`src/rtl/m2_pkg.sv`:
```
// Shared state, plane and geometry definitions for the block writer and the colour-conversion stage.
package m2_pkg;

  typedef enum logic [2:0] {IDLE, EVEN, ODD, BLK_ADV, FINISH} state_e;
  typedef enum logic [1:0] {PL_Y, PL_U, PL_V} plane_e;

  localparam logic [17:0] Y_BASE        = 18'd0;
  localparam logic [17:0] U_BASE        = 18'd38400;
  localparam logic [17:0] V_BASE        = 18'd57600;
  localparam logic [17:0] Y_WPR         = 18'd160;
  localparam logic [17:0] UV_WPR        = 18'd80;
  localparam logic [5:0]  Y_BCOLS       = 6'd40;
  localparam logic [5:0]  UV_BCOLS      = 6'd20;
  localparam logic [4:0]  BROWS         = 5'd30;
  localparam int unsigned BLOCK_SAMPLES = 64;

  function automatic logic [17:0] plane_base(input plane_e p);
    case (p)
      PL_U:    return U_BASE;
      PL_V:    return V_BASE;
      default: return Y_BASE;
    endcase
  endfunction

  function automatic logic [17:0] plane_wpr(input plane_e p);
    return (p == PL_Y) ? Y_WPR : UV_WPR;
  endfunction

  function automatic logic [5:0] plane_bcols(input plane_e p);
    return (p == PL_Y) ? Y_BCOLS : UV_BCOLS;
  endfunction

  function automatic plane_e next_plane(input plane_e p);
    case (p)
      PL_Y:    return PL_U;
      PL_U:    return PL_V;
      default: return PL_Y;
    endcase
  endfunction

endpackage

```
`src/rtl/m2_clip8.sv`:
```
// Combinational saturating clipper: signed 32-bit IDCT sample to unsigned 8-bit pixel.
module m2_clip8 (
  input  logic [31:0] i_sample,
  output logic [7:0]  o_pixel,
  output logic        o_clipped
);

  logic w_neg;
  logic w_big;

  assign w_neg = i_sample[31];
  assign w_big = !i_sample[31] && (|i_sample[30:8]);

  always_comb begin
    o_pixel = i_sample[7:0];
    if (w_neg) begin
      o_pixel = 8'd0;
    end else if (w_big) begin
      o_pixel = 8'd255;
    end
  end

  assign o_clipped = w_neg || w_big;

endmodule

```
`src/rtl/m2_block_writer.sv`:
```
// Writes clipped 8x8 IDCT blocks as packed pixel pairs into the raster Y/U/V SRAM regions.
// Optional M2_CLIP_COUNT_EN adds the saturating Clip_count output.
module m2_block_writer
  import m2_pkg::*;
(
  input  logic        Clock,
  input  logic        Reset,
  input  logic        Start,
  input  logic [31:0] Sample_in,
  input  logic        Sample_valid,
  output logic        Sample_ready,
  output logic [17:0] SRAM_address,
  output logic [15:0] SRAM_write_data,
  output logic        SRAM_we_n,
  output logic        Done
`ifdef M2_CLIP_COUNT_EN
  ,
  output logic [17:0] Clip_count
`endif
);

  state_e      r_state, w_state_d;
  plane_e      r_plane, w_plane_d;
  logic [5:0]  r_sample, w_sample_d;
  logic [5:0]  r_bcol, w_bcol_d;
  logic [4:0]  r_brow, w_brow_d;
  logic [7:0]  r_even;
  logic [17:0] r_addr;
  logic [15:0] r_data;
  logic        r_we_n;

  logic        w_accept;
  logic        w_last_block;
  logic [5:0]  w_bcols;
  logic [17:0] w_addr;
  logic [7:0]  w_pix;
  logic        w_clipped;

  m2_clip8 u_clip (
    .i_sample  (Sample_in),
    .o_pixel   (w_pix),
    .o_clipped (w_clipped)
  );

  assign Sample_ready = (r_state == EVEN) || (r_state == ODD);
  assign w_accept     = Sample_valid && Sample_ready;
  assign w_bcols      = plane_bcols(r_plane);
  assign w_last_block = (r_plane == PL_V) && (r_brow == BROWS - 5'd1) &&
                        (r_bcol == UV_BCOLS - 6'd1);

  // brow*8+r and bcol*4+c/2 are plain concatenations of the counters.
  assign w_addr = plane_base(r_plane) + 18'({r_brow, r_sample[5:3]}) * plane_wpr(r_plane) +
                  18'({r_bcol, r_sample[2:1]});

  always_comb begin
    w_state_d  = r_state;
    w_sample_d = r_sample;
    w_bcol_d   = r_bcol;
    w_brow_d   = r_brow;
    w_plane_d  = r_plane;
    case (r_state)
      IDLE: begin
        if (Start) begin
          w_state_d  = EVEN;
          w_sample_d = 6'd0;
          w_bcol_d   = 6'd0;
          w_brow_d   = 5'd0;
          w_plane_d  = PL_Y;
        end
      end
      EVEN: begin
        if (w_accept) begin
          w_state_d  = ODD;
          w_sample_d = r_sample + 6'd1;
        end
      end
      ODD: begin
        if (w_accept) begin
          w_sample_d = r_sample + 6'd1;
          w_state_d  = (r_sample == 6'(BLOCK_SAMPLES - 1)) ? BLK_ADV : EVEN;
        end
      end
      BLK_ADV: begin
        w_state_d = w_last_block ? FINISH : EVEN;
        if (r_bcol == w_bcols - 6'd1) begin
          w_bcol_d = 6'd0;
          if (r_brow == BROWS - 5'd1) begin
            w_brow_d  = 5'd0;
            w_plane_d = next_plane(r_plane);
          end else begin
            w_brow_d = r_brow + 5'd1;
          end
        end else begin
          w_bcol_d = r_bcol + 6'd1;
        end
      end
      FINISH:  w_state_d = IDLE;
      default: w_state_d = IDLE;
    endcase
  end

  always_ff @(posedge Clock) begin
    if (Reset) begin
      r_state  <= IDLE;
      r_sample <= 6'd0;
      r_bcol   <= 6'd0;
      r_brow   <= 5'd0;
      r_plane  <= PL_Y;
      r_even   <= 8'd0;
      r_addr   <= 18'd0;
      r_data   <= 16'd0;
      r_we_n   <= 1'b1;
    end else begin
      r_state  <= w_state_d;
      r_sample <= w_sample_d;
      r_bcol   <= w_bcol_d;
      r_brow   <= w_brow_d;
      r_plane  <= w_plane_d;
      r_we_n   <= 1'b1;
      if (w_accept && (r_state == EVEN)) begin
        r_even <= w_pix;
      end
      if (w_accept && (r_state == ODD)) begin
        r_we_n <= 1'b0;
        r_addr <= w_addr;
        r_data <= {r_even, w_pix};
      end
    end
  end

`ifdef M2_CLIP_COUNT_EN
  logic [17:0] r_clip_cnt;

  always_ff @(posedge Clock) begin
    if (Reset) begin
      r_clip_cnt <= 18'd0;
    end else if ((r_state == IDLE) && Start) begin
      r_clip_cnt <= 18'd0;
    end else if (w_accept && w_clipped && (r_clip_cnt != '1)) begin
      r_clip_cnt <= r_clip_cnt + 18'd1;
    end
  end

  assign Clip_count = r_clip_cnt;
`else
  logic w_unused;
  assign w_unused = w_clipped;
`endif

  assign SRAM_address    = r_addr;
  assign SRAM_write_data = r_data;
  assign SRAM_we_n       = r_we_n;
  assign Done            = (r_state == FINISH);

endmodule

```
`config.mk`:
```
export PLATFORM = ihp-sg13g2
export DESIGN_NAME = m2_block_writer
export DESIGN_NICKNAME = d
export VERILOG_FILES = /design/src/rtl/m2_pkg.sv /design/src/rtl/m2_clip8.sv /design/src/rtl/m2_block_writer.sv
export SDC_FILE = /design/constraint.sdc
export NUM_CORES = 1
export LEC_CHECK = 0
export BUFFER_PORTS_ARGS = -buffer_cell sg13g2_buf_4
export CORE_ASPECT_RATIO = 1.4
export CORE_UTILIZATION = 40
export CTS_CLUSTER_DIAMETER = 30
export DETAILED_ROUTE_END_ITERATION = 6
export GPL_TIMING_DRIVEN = 0
export PLACE_DENSITY = 0.7
export SLEW_MARGIN = 20
export SYNTH_ARGS = -nofsm -noshare
export SYNTH_HDL_FRONTEND = slang
export SYNTH_SLANG_ARGS = --single-unit
```
`constraint.sdc`:
```
create_clock -name Clock -period 4.5 [get_ports Clock]
set_input_delay 0.225 -clock Clock [delete_from_list [all_inputs] [get_ports Clock]]
set_output_delay 0.225 -clock Clock [all_outputs]
set_load 0.01 [all_outputs]
```
`ihp-sg13g2_excerpts/config.mk`:
```
# Excerpt of ihp-sg13g2/config.mk
# The design's config.mk overrides what is set with ?=.
export DONT_USE_CELLS += \
sg13g2_lgcp_1 \
sg13g2_sighold \
sg13g2_slgcp_1 \
sg13g2_dfrbp_2
export IO_PLACER_V ?= Metal2
export IO_PLACER_H ?= Metal3
export MIN_ROUTING_LAYER    ?= Metal2
export MAX_ROUTING_LAYER    ?= Metal5
```
`ihp-sg13g2_excerpts/tech.lef`:
```
# Excerpt of ihp-sg13g2/lef/sg13g2_tech.lef
LAYER Metal2
  TYPE ROUTING ;
  DIRECTION VERTICAL ;
  PITCH 0.48 ;
  WIDTH 0.20 ;
END Metal2
LAYER Metal3
  TYPE ROUTING ;
  DIRECTION HORIZONTAL ;
  PITCH 0.42 ;
  WIDTH 0.20 ;
END Metal3
LAYER Metal4
  TYPE ROUTING ;
  DIRECTION VERTICAL ;
  PITCH 0.48 ;
  WIDTH 0.20 ;
END Metal4
LAYER Metal5
  TYPE ROUTING ;
  DIRECTION HORIZONTAL ;
  PITCH 0.42 ;
  WIDTH 0.20 ;
END Metal5
# Excerpt of ihp-sg13g2/lef/sg13g2_stdcell.lef
SITE CoreSite
  CLASS CORE ;
  SIZE 0.48 BY 3.78 ;
END CoreSite
```
`ihp-sg13g2_excerpts/setRC.tcl`:
```
# Excerpt of ihp-sg13g2/setRC.tcl
# Resistance in kohm and capacitance in pF, per um of wire. Final timing uses extracted values instead.
set_layer_rc -layer Metal2 -resistance 2.53519E-03 -capacitance 1.69121E-04
set_layer_rc -layer Metal3 -resistance 1.54329E-03 -capacitance 1.82832E-04
set_layer_rc -layer Metal4 -resistance 6.31424E-04 -capacitance 1.66454E-04
set_layer_rc -layer Metal5 -resistance 6.84051E-04 -capacitance 8.57431E-05
set_wire_rc -signal -resistance 2.07259E-03 -capacitance 1.73072E-04
set_wire_rc -clock -resistance 2.48603E-03 -capacitance 1.44812E-04
```
`ihp-sg13g2_excerpts/cells.lib`:
```
/* Parts of the Liberty data used for synthesis and timing (excerpt, values as in the source).
   Cells: for some kinds of gate, the type with the most total area after synthesis of run 1. Some
   cells of the worst setup path after layout of run 1 are included. Delay tables are given for some
   arcs of that path. Other cells, attributes and tables are omitted. */
/* ihp-sg13g2/lib/sg13g2_stdcell_typ_1p20V_25C.lib */
library (sg13g2_stdcell_typ_1p20V_25C) {
  delay_model : table_lookup;
  capacitive_load_unit (1,pf);
  leakage_power_unit : "1pW";
  time_unit : "1ns";
  voltage_unit : "1V";
  input_threshold_pct_fall : 50;
  input_threshold_pct_rise : 50;
  nom_temperature : 25;
  nom_voltage : 1.2;
  output_threshold_pct_fall : 50;
  output_threshold_pct_rise : 50;
  slew_lower_threshold_pct_fall : 20;
  slew_lower_threshold_pct_rise : 20;
  slew_upper_threshold_pct_fall : 80;
  slew_upper_threshold_pct_rise : 80;
  operating_conditions (sg13g2_stdcell_typ_1p20V_25C) {
    process : 1;
    temperature : 25;
    voltage : 1.2;
  }
  lu_table_template (TIMING_DELAY_7x7ds1) {
    variable_1 : input_net_transition;
    variable_2 : total_output_net_capacitance;
  }
  cell (sg13g2_a21oi_1) {
    area : 9.072;
    cell_leakage_power : 114.477;
    pin (Y) {
      direction : "output";
      function : "!((A1*A2)+B1)";
    }
    pin (A1) {
      direction : "input";
      capacitance : 0.00301392;
    }
    pin (A2) {
      direction : "input";
      capacitance : 0.00304949;
    }
    pin (B1) {
      direction : "input";
      capacitance : 0.00287829;
    }
  }
  cell (sg13g2_a21oi_2) {
    area : 14.5152;
    pin (Y) {
      direction : "output";
      function : "!((A1*A2)+B1)";
      timing () {
        related_pin : "A1";
        timing_sense : negative_unate;
        timing_type : combinational;
        cell_rise (TIMING_DELAY_7x7ds1) {
          index_1 ("0.0186, 0.0966, 0.174, 0.3294, 0.6408, 1.263, 2.5074");
          index_2 ("0.001, 0.0468, 0.078, 0.1296, 0.216, 0.36, 0.6");
          values ( \
            "0.0426892, 0.17852, 0.269002, 0.418546, 0.668609, 1.08553, 1.78121", \
            "0.0672979, 0.210893, 0.301835, 0.45173, 0.702437, 1.11971, 1.81559", \
            "0.0802396, 0.238021, 0.330107, 0.480263, 0.7311, 1.14825, 1.84389", \
            "0.0951889, 0.285704, 0.384, 0.537452, 0.789222, 1.20678, 1.90207", \
            "0.110399, 0.361723, 0.476112, 0.64425, 0.905577, 1.32634, 2.02224", \
            "0.124845, 0.46811, 0.612654, 0.813549, 1.10723, 1.55231, 2.25791", \
            "0.1438, 0.608124, 0.804323, 1.06648, 1.4228, 1.93615, 2.69882" \
          );
        }
      }
    }
    pin (A1) {
      direction : "input";
      capacitance : 0.00581304;
    }
    pin (A2) {
      direction : "input";
      capacitance : 0.00608028;
    }
    pin (B1) {
      direction : "input";
      capacitance : 0.00564011;
    }
  }
  cell (sg13g2_and4_1) {
    area : 14.5152;
    pin (X) {
      direction : "output";
      function : "(A*B*C*D)";
      timing () {
        related_pin : "D";
        timing_sense : positive_unate;
        timing_type : combinational;
        cell_fall (TIMING_DELAY_7x7ds1) {
          index_1 ("0.0186, 0.0966, 0.174, 0.3294, 0.6408, 1.263, 2.5074");
          index_2 ("0.001, 0.0234, 0.039, 0.0648, 0.108, 0.18, 0.3");
          values ( \
            "0.0755129, 0.13527, 0.170896, 0.228749, 0.324749, 0.484264, 0.749383", \
            "0.115428, 0.175677, 0.211323, 0.269148, 0.365199, 0.524604, 0.789879", \
            "0.143619, 0.205319, 0.240922, 0.298877, 0.395013, 0.554577, 0.819589", \
            "0.18553, 0.250019, 0.285686, 0.343525, 0.439692, 0.599178, 0.864291", \
            "0.244135, 0.315382, 0.351497, 0.409359, 0.505356, 0.665009, 0.930255", \
            "0.317265, 0.400167, 0.437747, 0.496164, 0.591087, 0.750849, 1.01511", \
            "0.404781, 0.506436, 0.547566, 0.608232, 0.703554, 0.862439, 1.1274" \
          );
        }
      }
    }
    pin (A) {
      direction : "input";
      capacitance : 0.00236977;
    }
    pin (B) {
      direction : "input";
      capacitance : 0.00249579;
    }
    pin (C) {
      direction : "input";
      capacitance : 0.00249119;
    }
    pin (D) {
      direction : "input";
      capacitance : 0.00249915;
    }
  }
  cell (sg13g2_dfrbpq_1) {
    area : 48.9888;
    cell_leakage_power : 510.516;
    pin (Q) {
      direction : "output";
      function : "IQ";
    }
    pin (CLK) {
      direction : "input";
      capacitance : 0.00276968;
    }
    pin (D) {
      direction : "input";
      capacitance : 0.00141962;
    }
    pin (RESET_B) {
      direction : "input";
      capacitance : 0.00508666;
    }
    ff (IQ,IQN) {
      clear : "RESET_B'";
      clocked_on : "CLK";
      next_state : "D";
    }
  }
  cell (sg13g2_nand2_1) {
    area : 7.2576;
    cell_leakage_power : 81.2456;
    pin (Y) {
      direction : "output";
      function : "!(A*B)";
    }
    pin (A) {
      direction : "input";
      capacitance : 0.00288593;
    }
    pin (B) {
      direction : "input";
      capacitance : 0.00297812;
    }
  }
  cell (sg13g2_nand3_1) {
    area : 9.072;
    pin (Y) {
      direction : "output";
      function : "!(A*B*C)";
      timing () {
        related_pin : "A";
        timing_sense : negative_unate;
        timing_type : combinational;
        cell_fall (TIMING_DELAY_7x7ds1) {
          index_1 ("0.0186, 0.0966, 0.174, 0.3294, 0.6408, 1.263, 2.5074");
          index_2 ("0.001, 0.0234, 0.039, 0.0648, 0.108, 0.18, 0.3");
          values ( \
            "0.0439296, 0.180243, 0.273306, 0.426913, 0.684112, 1.11264, 1.82685", \
            "0.0694206, 0.217081, 0.310674, 0.464647, 0.722055, 1.15111, 1.86538", \
            "0.0856332, 0.252329, 0.347774, 0.502035, 0.759518, 1.18809, 1.90242", \
            "0.108146, 0.311207, 0.416124, 0.575859, 0.834069, 1.2623, 1.97746", \
            "0.140848, 0.401689, 0.527262, 0.708536, 0.98259, 1.41476, 2.12781", \
            "0.187646, 0.531913, 0.692326, 0.915855, 1.23504, 1.70455, 2.43509", \
            "0.254861, 0.712685, 0.926169, 1.21319, 1.61689, 2.17871, 2.99382" \
          );
        }
      }
    }
    pin (A) {
      direction : "input";
      capacitance : 0.00287977;
    }
    pin (B) {
      direction : "input";
      capacitance : 0.00300949;
    }
    pin (C) {
      direction : "input";
      capacitance : 0.00297917;
    }
  }
  cell (sg13g2_nor2_1) {
    area : 7.2576;
    cell_leakage_power : 82.9235;
    pin (Y) {
      direction : "output";
      function : "!(A+B)";
    }
    pin (A) {
      direction : "input";
      capacitance : 0.00304068;
    }
    pin (B) {
      direction : "input";
      capacitance : 0.00291906;
    }
  }
}
```
==> Use of the excerpt's cells after synthesis of run 1 <==
{ "synth_cells_by_type": {"columns": ["cell", "n", "area_um2"], "rows": [
  ["dfrbpq_1", 64, 3135.3],
  ["a21oi_1", 67, 607.8],
  ["nand2_1", 77, 558.8],
  ["nor2_1", 72, 522.5],
  ["nand3_1", 26, 235.9],
  ["and4_1", 3, 43.5],
  ["a21oi_2", 1, 14.5],
  ["other types (29)", 288, 3038.7],
  ["total", 598, 8157.1]
]} }

==> Worst setup path after layout of run 1, arc by arc <==
Loads are pin plus wire capacitance. Wire resistance can move a delay away from a plain table lookup.
{ "layout_path_start": {"path_kind": "register to register", "launch_clock_arrival_ns": 0.2942} }
{ "layout_path_arcs": {"columns": ["cell", "arc", "edges", "wire_delay_in_ns", "in_slew_ns", "fanout", "load_pF", "cell_delay_ns"], "rows": [
  ["dfrbpq_1", "CLK->Q", "rise->rise", 0.0000, 0.0284, 1, 0.0048, 0.1720],
  ["buf_4", "A->X", "rise->rise", 0.0000, 0.0307, 3, 0.0209, 0.0934],
  ["buf_1", "A->X", "rise->rise", 0.0002, 0.0372, 8, 0.0384, 0.1648],
  ["or2_1", "B->X", "rise->rise", 0.0011, 0.1620, 1, 0.0054, 0.1176],
  ["buf_4", "A->X", "rise->rise", 0.0000, 0.0362, 4, 0.0219, 0.0974],
  ["buf_4", "A->X", "rise->rise", 0.0001, 0.0383, 3, 0.0202, 0.0971],
  ["buf_1", "A->X", "rise->rise", 0.0002, 0.0369, 8, 0.0371, 0.1612],
  ["nand3_1", "A->Y", "rise->fall", 0.0002, 0.1564, 2, 0.0132, 0.1705],
  ["and4_1", "D->X", "fall->fall", 0.0003, 0.1547, 1, 0.0036, 0.1437],
  ["nor4_1", "C->Y", "fall->rise", 0.0000, 0.0284, 3, 0.0145, 0.2611],
  ["nor2_1", "A->Y", "rise->fall", 0.0002, 0.2910, 3, 0.0151, 0.1553],
  ["nor4_2", "C->Y", "fall->rise", 0.0001, 0.1099, 6, 0.0257, 0.2683],
  ["o21ai_1", "A2->Y", "rise->fall", 0.0002, 0.2680, 5, 0.0203, 0.2058],
  ["a21o_1", "A1->X", "fall->fall", 0.0003, 0.1633, 1, 0.0070, 0.1570],
  ["a21oi_2", "A1->Y", "fall->rise", 0.0001, 0.0393, 1, 0.0039, 0.0579]
]} }
{ "layout_capture": {"t_arrival_ns": 2.6205, "required_ns": 4.6686, "path_slack_ns": 2.0481} }

==> flow_summary.ini, run 1 <==
[global_route]
grt_pass1_vias = 4514
track_usage = 0.0837
grt_antenna_before_repair = 0
grt_overflow_total = 0
grt_first_pass_wirelength_um = 30100
grt_start_max_net_pins = 17

[critical_path]
timing.critical_path.from_type = flop
critPathCaptureType = flop
timing.setup.critical_path_class = reg2reg
crit-reg2reg-launch = r_plane[1]$_SDFFE_PP0P_
worst-endpoint-arrival_ns = 2.62
reg2reg_depth = 14
critPathCapture = SRAM_address[16]$_SDFFE_PP0P_
critPathMaxFanout = 8
data_required_critical_path_ns = 4.67
worst_r2r_endpoint = SRAM_address[16]$_SDFFE_PP0P_
source_of_the_critical_timing_path = r_plane[1]$_SDFFE_PP0P_
timing.reg2reg.setup_slack_ns = 2.05

[clocking]
cts.clk_slew.worst_paths_ns = 0.03
postCtsSetupRepairBufs = 0
cts.root.buffer_cell = buf_8
post_cts_hold_buffer_count = 0
cts-resized-gates = 0
clock_tree.htree_level_count = 4
cts_tree = built
clk_latency_ns = 0.29
cts_buffer_depth = 2
cts_num_sinks = 64
clock_buffer_count_from_cts = 17

[synth]
synth_area_per_cell_um2 = 13.6
syn-cell-area_um2 = 8160
synthDistinctLibCells = 36
synth-seq-cells = 64
count_of_yosys_warnings_during_synthesis = 1
synth_cells = 598
synth_seq_area_share = 0.384

[drt]
drt-vias-per-instance = 5.95
detailedRoute.firstPassIterationCount = 4
drtIter0Drc = 316
remaining_drc_errors = 0
detail_route.wl_per_cell_um = 24.3
via_count = 4636
postRouteAntennaNets = 0
drt_wl_total_um = 18900

[timing]
fanout_violations = 1
fin_crit_sh = 0.545
timing.setup.tns_ns = 0
worst_slew_pin_slew_ns = 0.338
period_minus_slack_ns = 2.45
maximum_frequency_from_static_timing_analysis_mhz = 408
finalClockSkew_ns = 0.00604
hold_viol = 0
timing.max_slew.rel_slack = 0.865
setup-violations-final = 0
unrepaired_setup_endpoints_after_global_routing = no
final_number_of_max_transition_violations = 0

[die]
total_i_o_pin_count = 73
die_width_um = 156
fp.coreArea_um2 = 20000
std_cell_rows = 44
dieArea_um2 = 31800
tap_cells = 0
initial_util = 0.409
fp.dieH_um = 204

[final_layout]
filler_cell_count_in_the_final_layout = 1173
fin_util = 0.531
multi_input_area_um2 = 4400
fin_nets = 817
layout-area-overhead-vs-synth_pct = 29.9
seq_area_um2 = 3140
fraction_of_layout_instances_using_a_drive_strength_above_1 = 0.137
antenna_cells = 0

[worst_hold_path]
hold_path.class = in2reg
hold-path-cell-count = 4

[pwr]
power_density_nw_per_um2 = 153
vdd_drop_max_mv = 1.79
p_leak_nw = 644

[placed_design]
io_buffers = 69
post-dp-hpwl_um = 15200
gpl.final_weighted_congestion = 0.598

[status]
violations = max-fanout violations
status = complete, but fails checks

[job]
maxCapViolCount = 0
worst min path at each step:
| stage | start | to |
|---|---|---|
| global placement | r_even[7]$_SDFFE_PP0P_ | SRAM_write_data[15]$_SDFFE_PP0P_ |
| finish | Sample_valid | r_state[1]$_SDFFE_PP0P_ |
| global route | Sample_valid | r_state[1]$_SDFFE_PP0P_ |
| detailed placement | r_even[7]$_SDFFE_PP0P_ | SRAM_write_data[15]$_SDFFE_PP0P_ |
| floorplan | r_even[2]$_SDFFE_PP0P_ | SRAM_write_data[10]$_SDFFE_PP0P_ |
| CTS | Sample_valid | r_state[1]$_SDFFE_PP0P_ |
area by class of cell:
| cell class | instances | area share |
|---|---|---|
| Inverter | 23 | 0.0118 |
| Buffer | 50 | 0.0454 |
| Sequential cell | 64 | 0.296 |
| Clock buffer | 17 | 0.0707 |
| Multi-Input combinational cell | 459 | 0.415 |
| Tie cell | 65 | 0.0445 |
| Timing Repair Buffer | 101 | 0.116 |
critical path, stage by stage (launching register included):
cell	delay (ns)
dfrbpq_1	0.17
buf_4	0.09
buf_1	0.16
or2_1	0.12
buf_4	0.10
buf_4	0.10
buf_1	0.16
nand3_1	0.17
and4_1	0.14
nor4_1	0.26
nor2_1	0.16
nor4_2	0.27
o21ai_1	0.21
a21o_1	0.16
a21oi_2	0.06
placed cells by master, fill, tap and decap left out, drive strengths merged:
cell type / n
nand3: 26
tielo: 1
a21o: 7
a221oi: 8
or2: 8
and2: 8
and4: 3
nand2: 78
nor3: 26
mux2: 6
nor2: 73
nand2b: 6
inv: 23
or4: 2
nand3b: 6
xor2: 13
tiehi: 64
or3: 6
buf: 168
a22oi: 11
nor2b: 17
nor4: 11
xnor2: 27
nand4: 6
o21ai: 39
dfrbpq: 64
and3: 4
a21oi: 68
sequential cells by signal, indices dropped and copies added, names as in the netlist, 2 cells and up:
name,cells
SRAM_write_data,16
r_even,8
r_sample,6
r_plane,2
SRAM_address,17
r_state,3
r_bcol,6
r_brow,5
routing by layer:
layer / vias to the layer above / wire length, um / GRT usage
Metal5: - / 0 / 0
Metal2: 2076 / 10700 / 0.233
Metal4: 0 / 1010 / 0.00155
Metal3: 178 / 7250 / 0.113
Metal1: 2382 / - / -
where the power goes:
| part | total [W] | switching, W | internal, W |
|---|---|---|---|
| sequential | 0.000787 | 0.00000357 | 0.000784 |
| clock | 0.000738 | 0.000207 | 0.000531 |
| combinational | 0.0000953 | 0.0000549 | 0.0000403 |
| total | 0.00162 | 0.000265 | 0.00135 |
synth_stat cells:
cell type / number / area share
buf_8: 1 / 0.0029
nand2_2: 1 / 0.0013
o21ai_1: 39 / 0.043
nand3b_1: 6 / 0.0093
and3_1: 4 / 0.0062
nand3_1: 26 / 0.029
tielo: 1 / 0.00089
inv_1: 23 / 0.015
a21o_1: 7 / 0.011
a21oi_2: 1 / 0.0018
a221oi_1: 8 / 0.014
and2_1: 8 / 0.0089
a22oi_1: 11 / 0.015
nor4_2: 2 / 0.0053
nor3_1: 26 / 0.029
nor2_2: 1 / 0.0013
xor2_1: 13 / 0.023
or4_1: 2 / 0.0036
nand4_1: 6 / 0.0080
mux2_1: 6 / 0.013
or2_1: 8 / 0.0089
a21oi_1: 67 / 0.075
dfrbpq_1: 64 / 0.38
or3_1: 6 / 0.0093
nand2b_1: 6 / 0.0067
xnor2_1: 27 / 0.048
buf_16: 1 / 0.0056
buf_4: 7 / 0.012
tiehi: 1 / 0.00089
nor4_1: 9 / 0.012
nor2_1: 72 / 0.064
nand2_1: 77 / 0.069
and4_1: 3 / 0.0053
buf_1: 34 / 0.030
nor2b_1: 17 / 0.019
buf_2: 7 / 0.0078
per-stage QoR:
stage	hold WS [ns]	std cells	instance area (um^2)	power, W	setup WS, ns
2_1_floorplan	0.271	661	8610	0.000845	2.60
3_3_place_gp	0.279	730	9620	0.000882	2.39
3_5_place_dp	0.284	762	9850	0.000887	2.09
4_1_cts	0.195	779	10600	0.00163	2.09
5_1_grt	0.221	779	10600	0.00166	1.88
6_report	0.210	779	10600	0.00162	2.05
cells by family (layout without fill, tap and decap cells):
logic type / after synthesis / after routing / synth area share
AND/OR/NAND/NOR: 280 / 280 / 0.296
AO/OA/AOI/OAI: 133 / 133 / 0.159
buffers and inverters: 73 / 191 / 0.0743
flip-flops: 64 / 64 / 0.384
XOR/XNOR: 40 / 40 / 0.0712
multiplexers: 6 / 6 / 0.0133
other: 2 / 65 / 0.00178
Power figures use the tool's default switching activity.
==> run 2: changes to the inputs <==
==> constraint.sdc (replaced) <==
create_clock -name Clock -period 2.3 [get_ports Clock]
set_input_delay 0.115 -clock Clock [delete_from_list [all_inputs] [get_ports Clock]]
set_output_delay 0.115 -clock Clock [all_outputs]
set_load 0.01 [all_outputs]
==> run 2 against run 1 <==
Largest cell class unchanged. Clock-buffer cell count unchanged. Sequential share of layout area down 0.46 points. Cell count up 1.9%. Worst hold slack worse by 0.11 ns. Non-clock buffer count up 15. Die area unchanged. Core utilization up 0.85 points. Total power up 96%. Register-to-register slack worse by 1.9 ns. Fmax up 14%. The flow still finishes with violations (max-fanout violations). Critical path depth up 1.
==> flow_summary.ini, run 2 (same netlist as run 1, synthesis figures left out) <==
[final_layout]
antenna_cells = 0
seq_area_um2 = 3140
mostFrequentLayoutCells = buf_4 (77), nand2_1 (76), buf_1 (73), nor2_1 (70), a21oi_1 (67)
fin_nets = 832
mostFrequentLayoutCell = buf_4
fraction_of_layout_instances_using_a_drive_strength_above_1 = 0.152
filler_cell_count_in_the_final_layout = 1170
multi_input_area_um2 = 4440
layout-area-overhead-vs-synth_pct = 32.0
largest_register_ff_count = 17

[clocking]
cts.root.buffer_cell = buf_8
clk_latency_ns = 0.29
cts_tree = built
cts_num_sinks = 64
clock_buffer_count_from_cts = 17
cts_buffer_depth = 2
cts.clk_slew.worst_paths_ns = 0.03
clock_tree.htree_level_count = 4

[drt]
drtIter0Drc = 366
remaining_drc_errors = 0
detailedRoute.firstPassIterationCount = 4
detail_route.wl_per_cell_um = 24.1
via_count = 4759
drt_wl_total_um = 19100
drt-vias-per-instance = 5.99
postRouteAntennaNets = 0

[global_route]
global_route.usage.metal2 = 0.234
gr-usage-metal3 = 0.113
grt_antenna_before_repair = 0
busiest_layer_in_global_routing = Metal2
grt_overflow_total = 0
grt_pass1_vias = 4542
track_usage = 0.0841
groute.layer.metal4.usage = 0.00155
grt_first_pass_wirelength_um = 30300
grt_start_max_net_pins = 17

[pwr]
netSwitchingFraction = 0.163
p_leak_nw = 634
share_seq_of_total_power = 0.486
share_clk_of_total_power = 0.455
power_density_nw_per_um2 = 294
vdd_drop_max_mv = 3.51
total_switching_power_w = 0.000518
power.internal_w = 0.00265
comb_power_share = 0.059

[critical_path]
crit_family = buffers and inverters
critical_path.max_stage_delay_ns = 0.21
worst-endpoint-arrival_ns = 2.32
data_required_critical_path_ns = 2.47
timing.setup.critical_path_class = reg2reg
critPathMaxFanout = 8
timing.critical_path.from_type = flop
critPathCaptureType = flop
reg2reg_depth = 15
critical_path_depth = 15
library_cell_contributing_the_largest_single_delay_on_the_critical_path = nor4_2
timing.reg2reg.setup_slack_ns = 0.15
critPathCapture = SRAM_address[16]$_SDFFE_PP0P_
timing.critical_path.cells = buf_4 > buf_2 > or2_1 > buf_4 > buf_4 > buf_2 > o21ai_1 > nand3_1 > buf_1 > mux2_1 > xnor2_1 > nor4_2 > o21ai_1 > a21o_1 > a21oi_2
critical-path-top-cell-by-count = buf_4
worst_r2r_endpoint = SRAM_address[16]$_SDFFE_PP0P_
crit-reg2reg-launch = r_plane[1]$_SDFFE_PP0P_
path_buf_inv = 6
source_of_the_critical_timing_path = r_plane[1]$_SDFFE_PP0P_

[timing]
timing.max_slew.rel_slack = 0.866
fin_worst_hold_slack_ns = 0.100
hold_viol = 0
final_number_of_max_transition_violations = 0
setup-violations-final = 0
finalClockSkew_ns = 0.00564
maximum_frequency_from_static_timing_analysis_mhz = 464
setup_slack_ns = 0.145
period_minus_slack_ns = 2.15
fanout_violations = 1
worst_slew_pin_slew_ns = 0.336
fin_crit_sh = 0.937

[die]
total_i_o_pin_count = 73
tap_cells = 0
fp.dieH_um = 204
initial_util = 0.409
die_width_um = 156
dieArea_um2 = 31800
fp.coreArea_um2 = 20000
std_cell_rows = 44

[placed_design]
gpl.final_weighted_congestion = 0.598
post-dp-hpwl_um = 15200
io_buffers = 69
pre_cts_slack_ns = -0.108

[job]
maxCapViolCount = 0

[worst_hold_path]
hold_path.class = in2reg

[status]
status = complete, but fails checks
violations = max-fanout violations
==> run 2: cell type report <==
| type | count | area share |
|---|---|---|
| buffer | 50 | 0.0447 |
| clock buffer | 17 | 0.0696 |
| inverter | 23 | 0.0116 |
| multi-input combinational | 459 | 0.413 |
| sequential | 64 | 0.291 |
| tie | 65 | 0.0438 |
| timing repair buffer | 116 | 0.127 |
==> run 2: tightest hold or removal path, stage by stage <==
cell     delay, ns
buf_4         0.08
a21oi_1       0.06
nor2b_1       0.06
nor3_1        0.04
==> run 2: repair_timing <==
item | in CTS | in global routing
gates resized for setup | 2 | 11
setup endpoints to repair | 8 | 13
pin swaps | 3 | 9
hold buffers | 0 | 0
setup buffers | 7 | 8
==> run 2: through the flow <==
stage | total power (W) | utilization | area, um^2 | TNS [ns] | cells
6_report | 0.00317 | 0.539 | 10800 | 0 | 794
5_1_grt | 0.00326 | 0.539 | 10800 | -0.0286 | 794
4_1_cts | 0.00319 | 0.534 | 10700 | 0 | 786
3_5_place_dp | 0.00174 | 0.493 | 9850 | -0.389 | 762
3_3_place_gp | 0.00172 | 0.482 | 9620 | 0 | 730
2_1_floorplan | 0.00165 | - | 8610 | 0 | 661
==> run 2: routing by layer <==
layer | share of wire | wire (um)
Metal3 | 0.38 | 7250
Metal2 | 0.55 | 10600
Metal4 | 0.065 | 1240
Metal5 | 0.0015 | 29
==> run 2: power groups by stage <==
stage	Combinational, W	Clock, W	Sequential, W
after global routing	0.000210	0.00151	0.00154
after floorplan	0.000102	0	0.00155
final	0.000188	0.00144	0.00154
after CTS	0.000185	0.00147	0.00154
after detailed placement	0.000183	0	0.00155
after global placement	0.000173	0	0.00155
==> run 2: how the worst min path moves through the flow <==
stage	start	end	slack, ns	depth (start not counted)
after detailed placement	r_even[7]$_SDFFE_PP0P_	SRAM_write_data[15]$_SDFFE_PP0P_	0.28	2
final	Sample_valid	r_state[1]$_SDFFE_PP0P_	0.10	4
after global routing	Sample_valid	r_state[1]$_SDFFE_PP0P_	0.11	4
after CTS	Sample_valid	r_state[1]$_SDFFE_PP0P_	0.09	4
after global placement	r_even[7]$_SDFFE_PP0P_	SRAM_write_data[15]$_SDFFE_PP0P_	0.28	2
after floorplan	r_even[2]$_SDFFE_PP0P_	SRAM_write_data[10]$_SDFFE_PP0P_	0.27	2
==> run 3: changes to the inputs <==
--- a/config.mk
+++ b/config.mk
@@ -5,6 +5,7 @@
 export SDC_FILE = /design/constraint.sdc
 export NUM_CORES = 1
 export LEC_CHECK = 0
+export ABC_AREA = 1
 export BUFFER_PORTS_ARGS = -buffer_cell sg13g2_buf_4
 export CORE_ASPECT_RATIO = 1.4
 export CORE_UTILIZATION = 40
==> run 3 against run 2 <==
The run ends with max-fanout violations, negative setup slack unresolved. Global-route usage down 0.65 points. Flip-flop and latch count is the same. Worst hold slack worse by 0.013 ns. Non-clock buffer count down 12. Total power increased by 5.9%. Register-to-register slack got worse by 0.36 ns. Clock power about the same. Via count down 9.9%. Synthesized cell count is 7.4% lower. Clock-buffer cell count is the same. Clock skew is 0.00091 ns lower. Wire length is 13% lower. Critical path type unchanged.
==> flow_summary.ini, run 3 <==
[final_layout]
layout-area-overhead-vs-synth_pct = 38.6
largest_register_ff_count = 17
fin_util = 0.563
mostFrequentLayoutCell = inv_1
final-instance-count-excl-fill = 769
fraction_of_layout_instances_using_a_drive_strength_above_1 = 0.181
antenna_cells = 0
mostFrequentLayoutCells = inv_1 (83), buf_1 (77), buf_4 (72), tiehi (64), dfrbpq_1 (62)
fin_nets = 807

[status]
status = complete, but fails checks
violations = max-fanout violations, negative setup slack

[synth]
yosys-top-cells-area = dfrbpq_1 (43%), o21ai_1 (7.2%), a21oi_1 (6.8%), nand2_1 (6.2%), inv_1 (6.2%)
syn-cell-area_um2 = 7340
synth_cells = 554
yosysTopAreaCellShare = 0.427
yosys-top-cells-count = inv_1 (83), dfrbpq_1 (64), nand2_1 (63), o21ai_1 (58), a21oi_1 (55)
ys_dominant_reg_cell = dfrbpq_1
synth_area_per_cell_um2 = 13.3
synthDistinctLibCells = 30
synth-seq-cells = 64
netlist.top_cell.by_area = dfrbpq_1
post-synth-top-count-cell = inv_1
count_of_yosys_warnings_during_synthesis = 1
synth_seq_area_share = 0.427

[timing]
fin_crit_sh = 1.10
maximum_frequency_from_static_timing_analysis_mhz = 397
finalClockSkew_ns = 0.00474
fanout_violations = 1
setup_slack_ns = -0.219
timing.max_slew.rel_slack = 0.844
final_number_of_max_transition_violations = 0
period_minus_slack_ns = 2.52
hold_viol = 0
fin_worst_hold_slack_ns = 0.0868
setup-violations-final = 4
unrepaired_setup_endpoints_after_global_routing = yes
worst_slew_pin_slew_ns = 0.391

[global_route]
grt_first_pass_wirelength_um = 25600
grt_pass1_vias = 3988
grt_start_max_net_pins = 17
grt_antenna_before_repair = 0
track_usage = 0.0777
grt_overflow_total = 0

[die]
tap_cells = 0
fp.coreArea_um2 = 18100
initial_util = 0.406
std_cell_rows = 42
fp.dieH_um = 195
die_width_um = 149
dieArea_um2 = 29200
total_i_o_pin_count = 73

[critical_path]
critPathMaxFanout = 5
data_required_critical_path_ns = 2.47
timing.setup.critical_path_class = reg2reg
library_cell_contributing_the_largest_single_delay_on_the_critical_path = dfrbpq_2
worst-endpoint-arrival_ns = 2.68
crit_family = buffers and inverters
path_buf_inv = 16
timing.critical_path.from_type = flop
critPathCaptureType = flop
critical-path-top-cell-by-count = buf_1
critical_path.max_stage_delay_ns = 0.20

[drt]
drtIter0Drc = 293
drt_wl_total_um = 16700
via_count = 4287
route.layer.metal2.wl_um = 9670
remaining_drc_errors = 0
detailedRoute.firstPassIterationCount = 5
detail_route.wl_per_cell_um = 21.7
dr_wl_metal3_um = 6080
metal4RoutedLength_um = 926
postRouteAntennaNets = 0
drt-vias-per-instance = 5.57

[clocking]
cts_num_sinks = 64
cts_tree = built
clock_buffer_count_from_cts = 17
cts_buffer_depth = 2
clock_tree.htree_level_count = 4
cts.root.buffer_cell = buf_8
clk_latency_ns = 0.29
cts.clk_slew.worst_paths_ns = 0.03

[placed_design]
io_buffers = 70
placed_cells = 703
post-dp-hpwl_um = 13000
gpl.final_weighted_congestion = 0.459

[pwr]
p_leak_nw = 560
power_density_nw_per_um2 = 330
vdd_drop_max_mv = 4.70

[worst_hold_path]
hold_path.class = in2reg

[job]
maxCapViolCount = 0
## run 3: cell families after synthesis
| group | after synthesis | synth area share |
|---|---|---|
| buf+inv | 106 | 0.0868 |
| flops | 64 | 0.427 |
| compound gates | 125 | 0.161 |
| simple gates | 224 | 0.258 |
| xor+xnor | 33 | 0.0653 |
| other cells | 2 | 0.00198 |
## run 3: per-stage QoR
stage	setup WS (ns)	setup TNS [ns]	power (W)	instance area, um^2
floorplan	0.264	0	0.00177	7800
global placement	-0.101	-0.101	0.00188	8810
detailed placement	-0.288	-0.537	0.00189	8930
CTS	-0.0593	-0.107	0.00337	10100
global route	-0.386	-1.48	0.00346	10200
finish	-0.219	-0.435	0.00336	10200
## run 3: metal layers
layer,vias to the layer above,GRT usage,share of wire
Metal5,-,0,0.00048
Metal4,2,0.000911,0.056
Metal3,147,0.102,0.36
Metal2,1900,0.219,0.58
Metal1,2238,-,-
## run 3: worst min-delay path, cell delays in order
cell     delay (ns)
buf_4          0.06
o21ai_1        0.11
a21oi_1        0.06
## run 3: cell type report
class	instances	area [um^2]
Buffer	18	147
Clock buffer	17	749
Timing Repair Buffer	136	1560
Tie cell	65	472
Sequential cell	64	3140
Fill cell	1002	7880
Inverter	87	481
Multi-Input combinational cell	382	3630
## run 3: power by group
| part | internal, W | total [W] | switching [W] |
|---|---|---|---|
| combinational | 0.000140 | 0.000313 | 0.000173 |
| clock | 0.00104 | 0.00145 | 0.000408 |
| sequential | 0.00158 | 0.00160 | 0.0000210 |
| total | 0.00276 | 0.00336 | 0.000602 |
## run 3: what timing repair did
| item | CTS | global route |
|---|---|---|
| endpoints found under the setup margin | 4 | 6 |
| hold buffers | 1 | 0 |
| hold endpoints to repair | 1 | 0 |
| resized for setup | 15 | 12 |
| setup buffers | 38 | 11 |
| pin swaps | 28 | 22 |
## run 3: worst paths after layout
path,start,endpoint,slack (ns),cells past startpoint
worst max-delay path,r_plane[0]$_SDFFE_PP0P_,SRAM_address[7]$_SDFFE_PP0P_,-0.22,27
worst min-delay path,Sample_in[4],SRAM_write_data[4]$_SDFFE_PP0P_,0.09,3
worst max register to register,r_plane[0]$_SDFFE_PP0P_,SRAM_address[7]$_SDFFE_PP0P_,-0.22,27
worst min register to register,r_even[0]$_SDFFE_PP0P_,SRAM_write_data[8]$_SDFFE_PP0P_,0.28,2
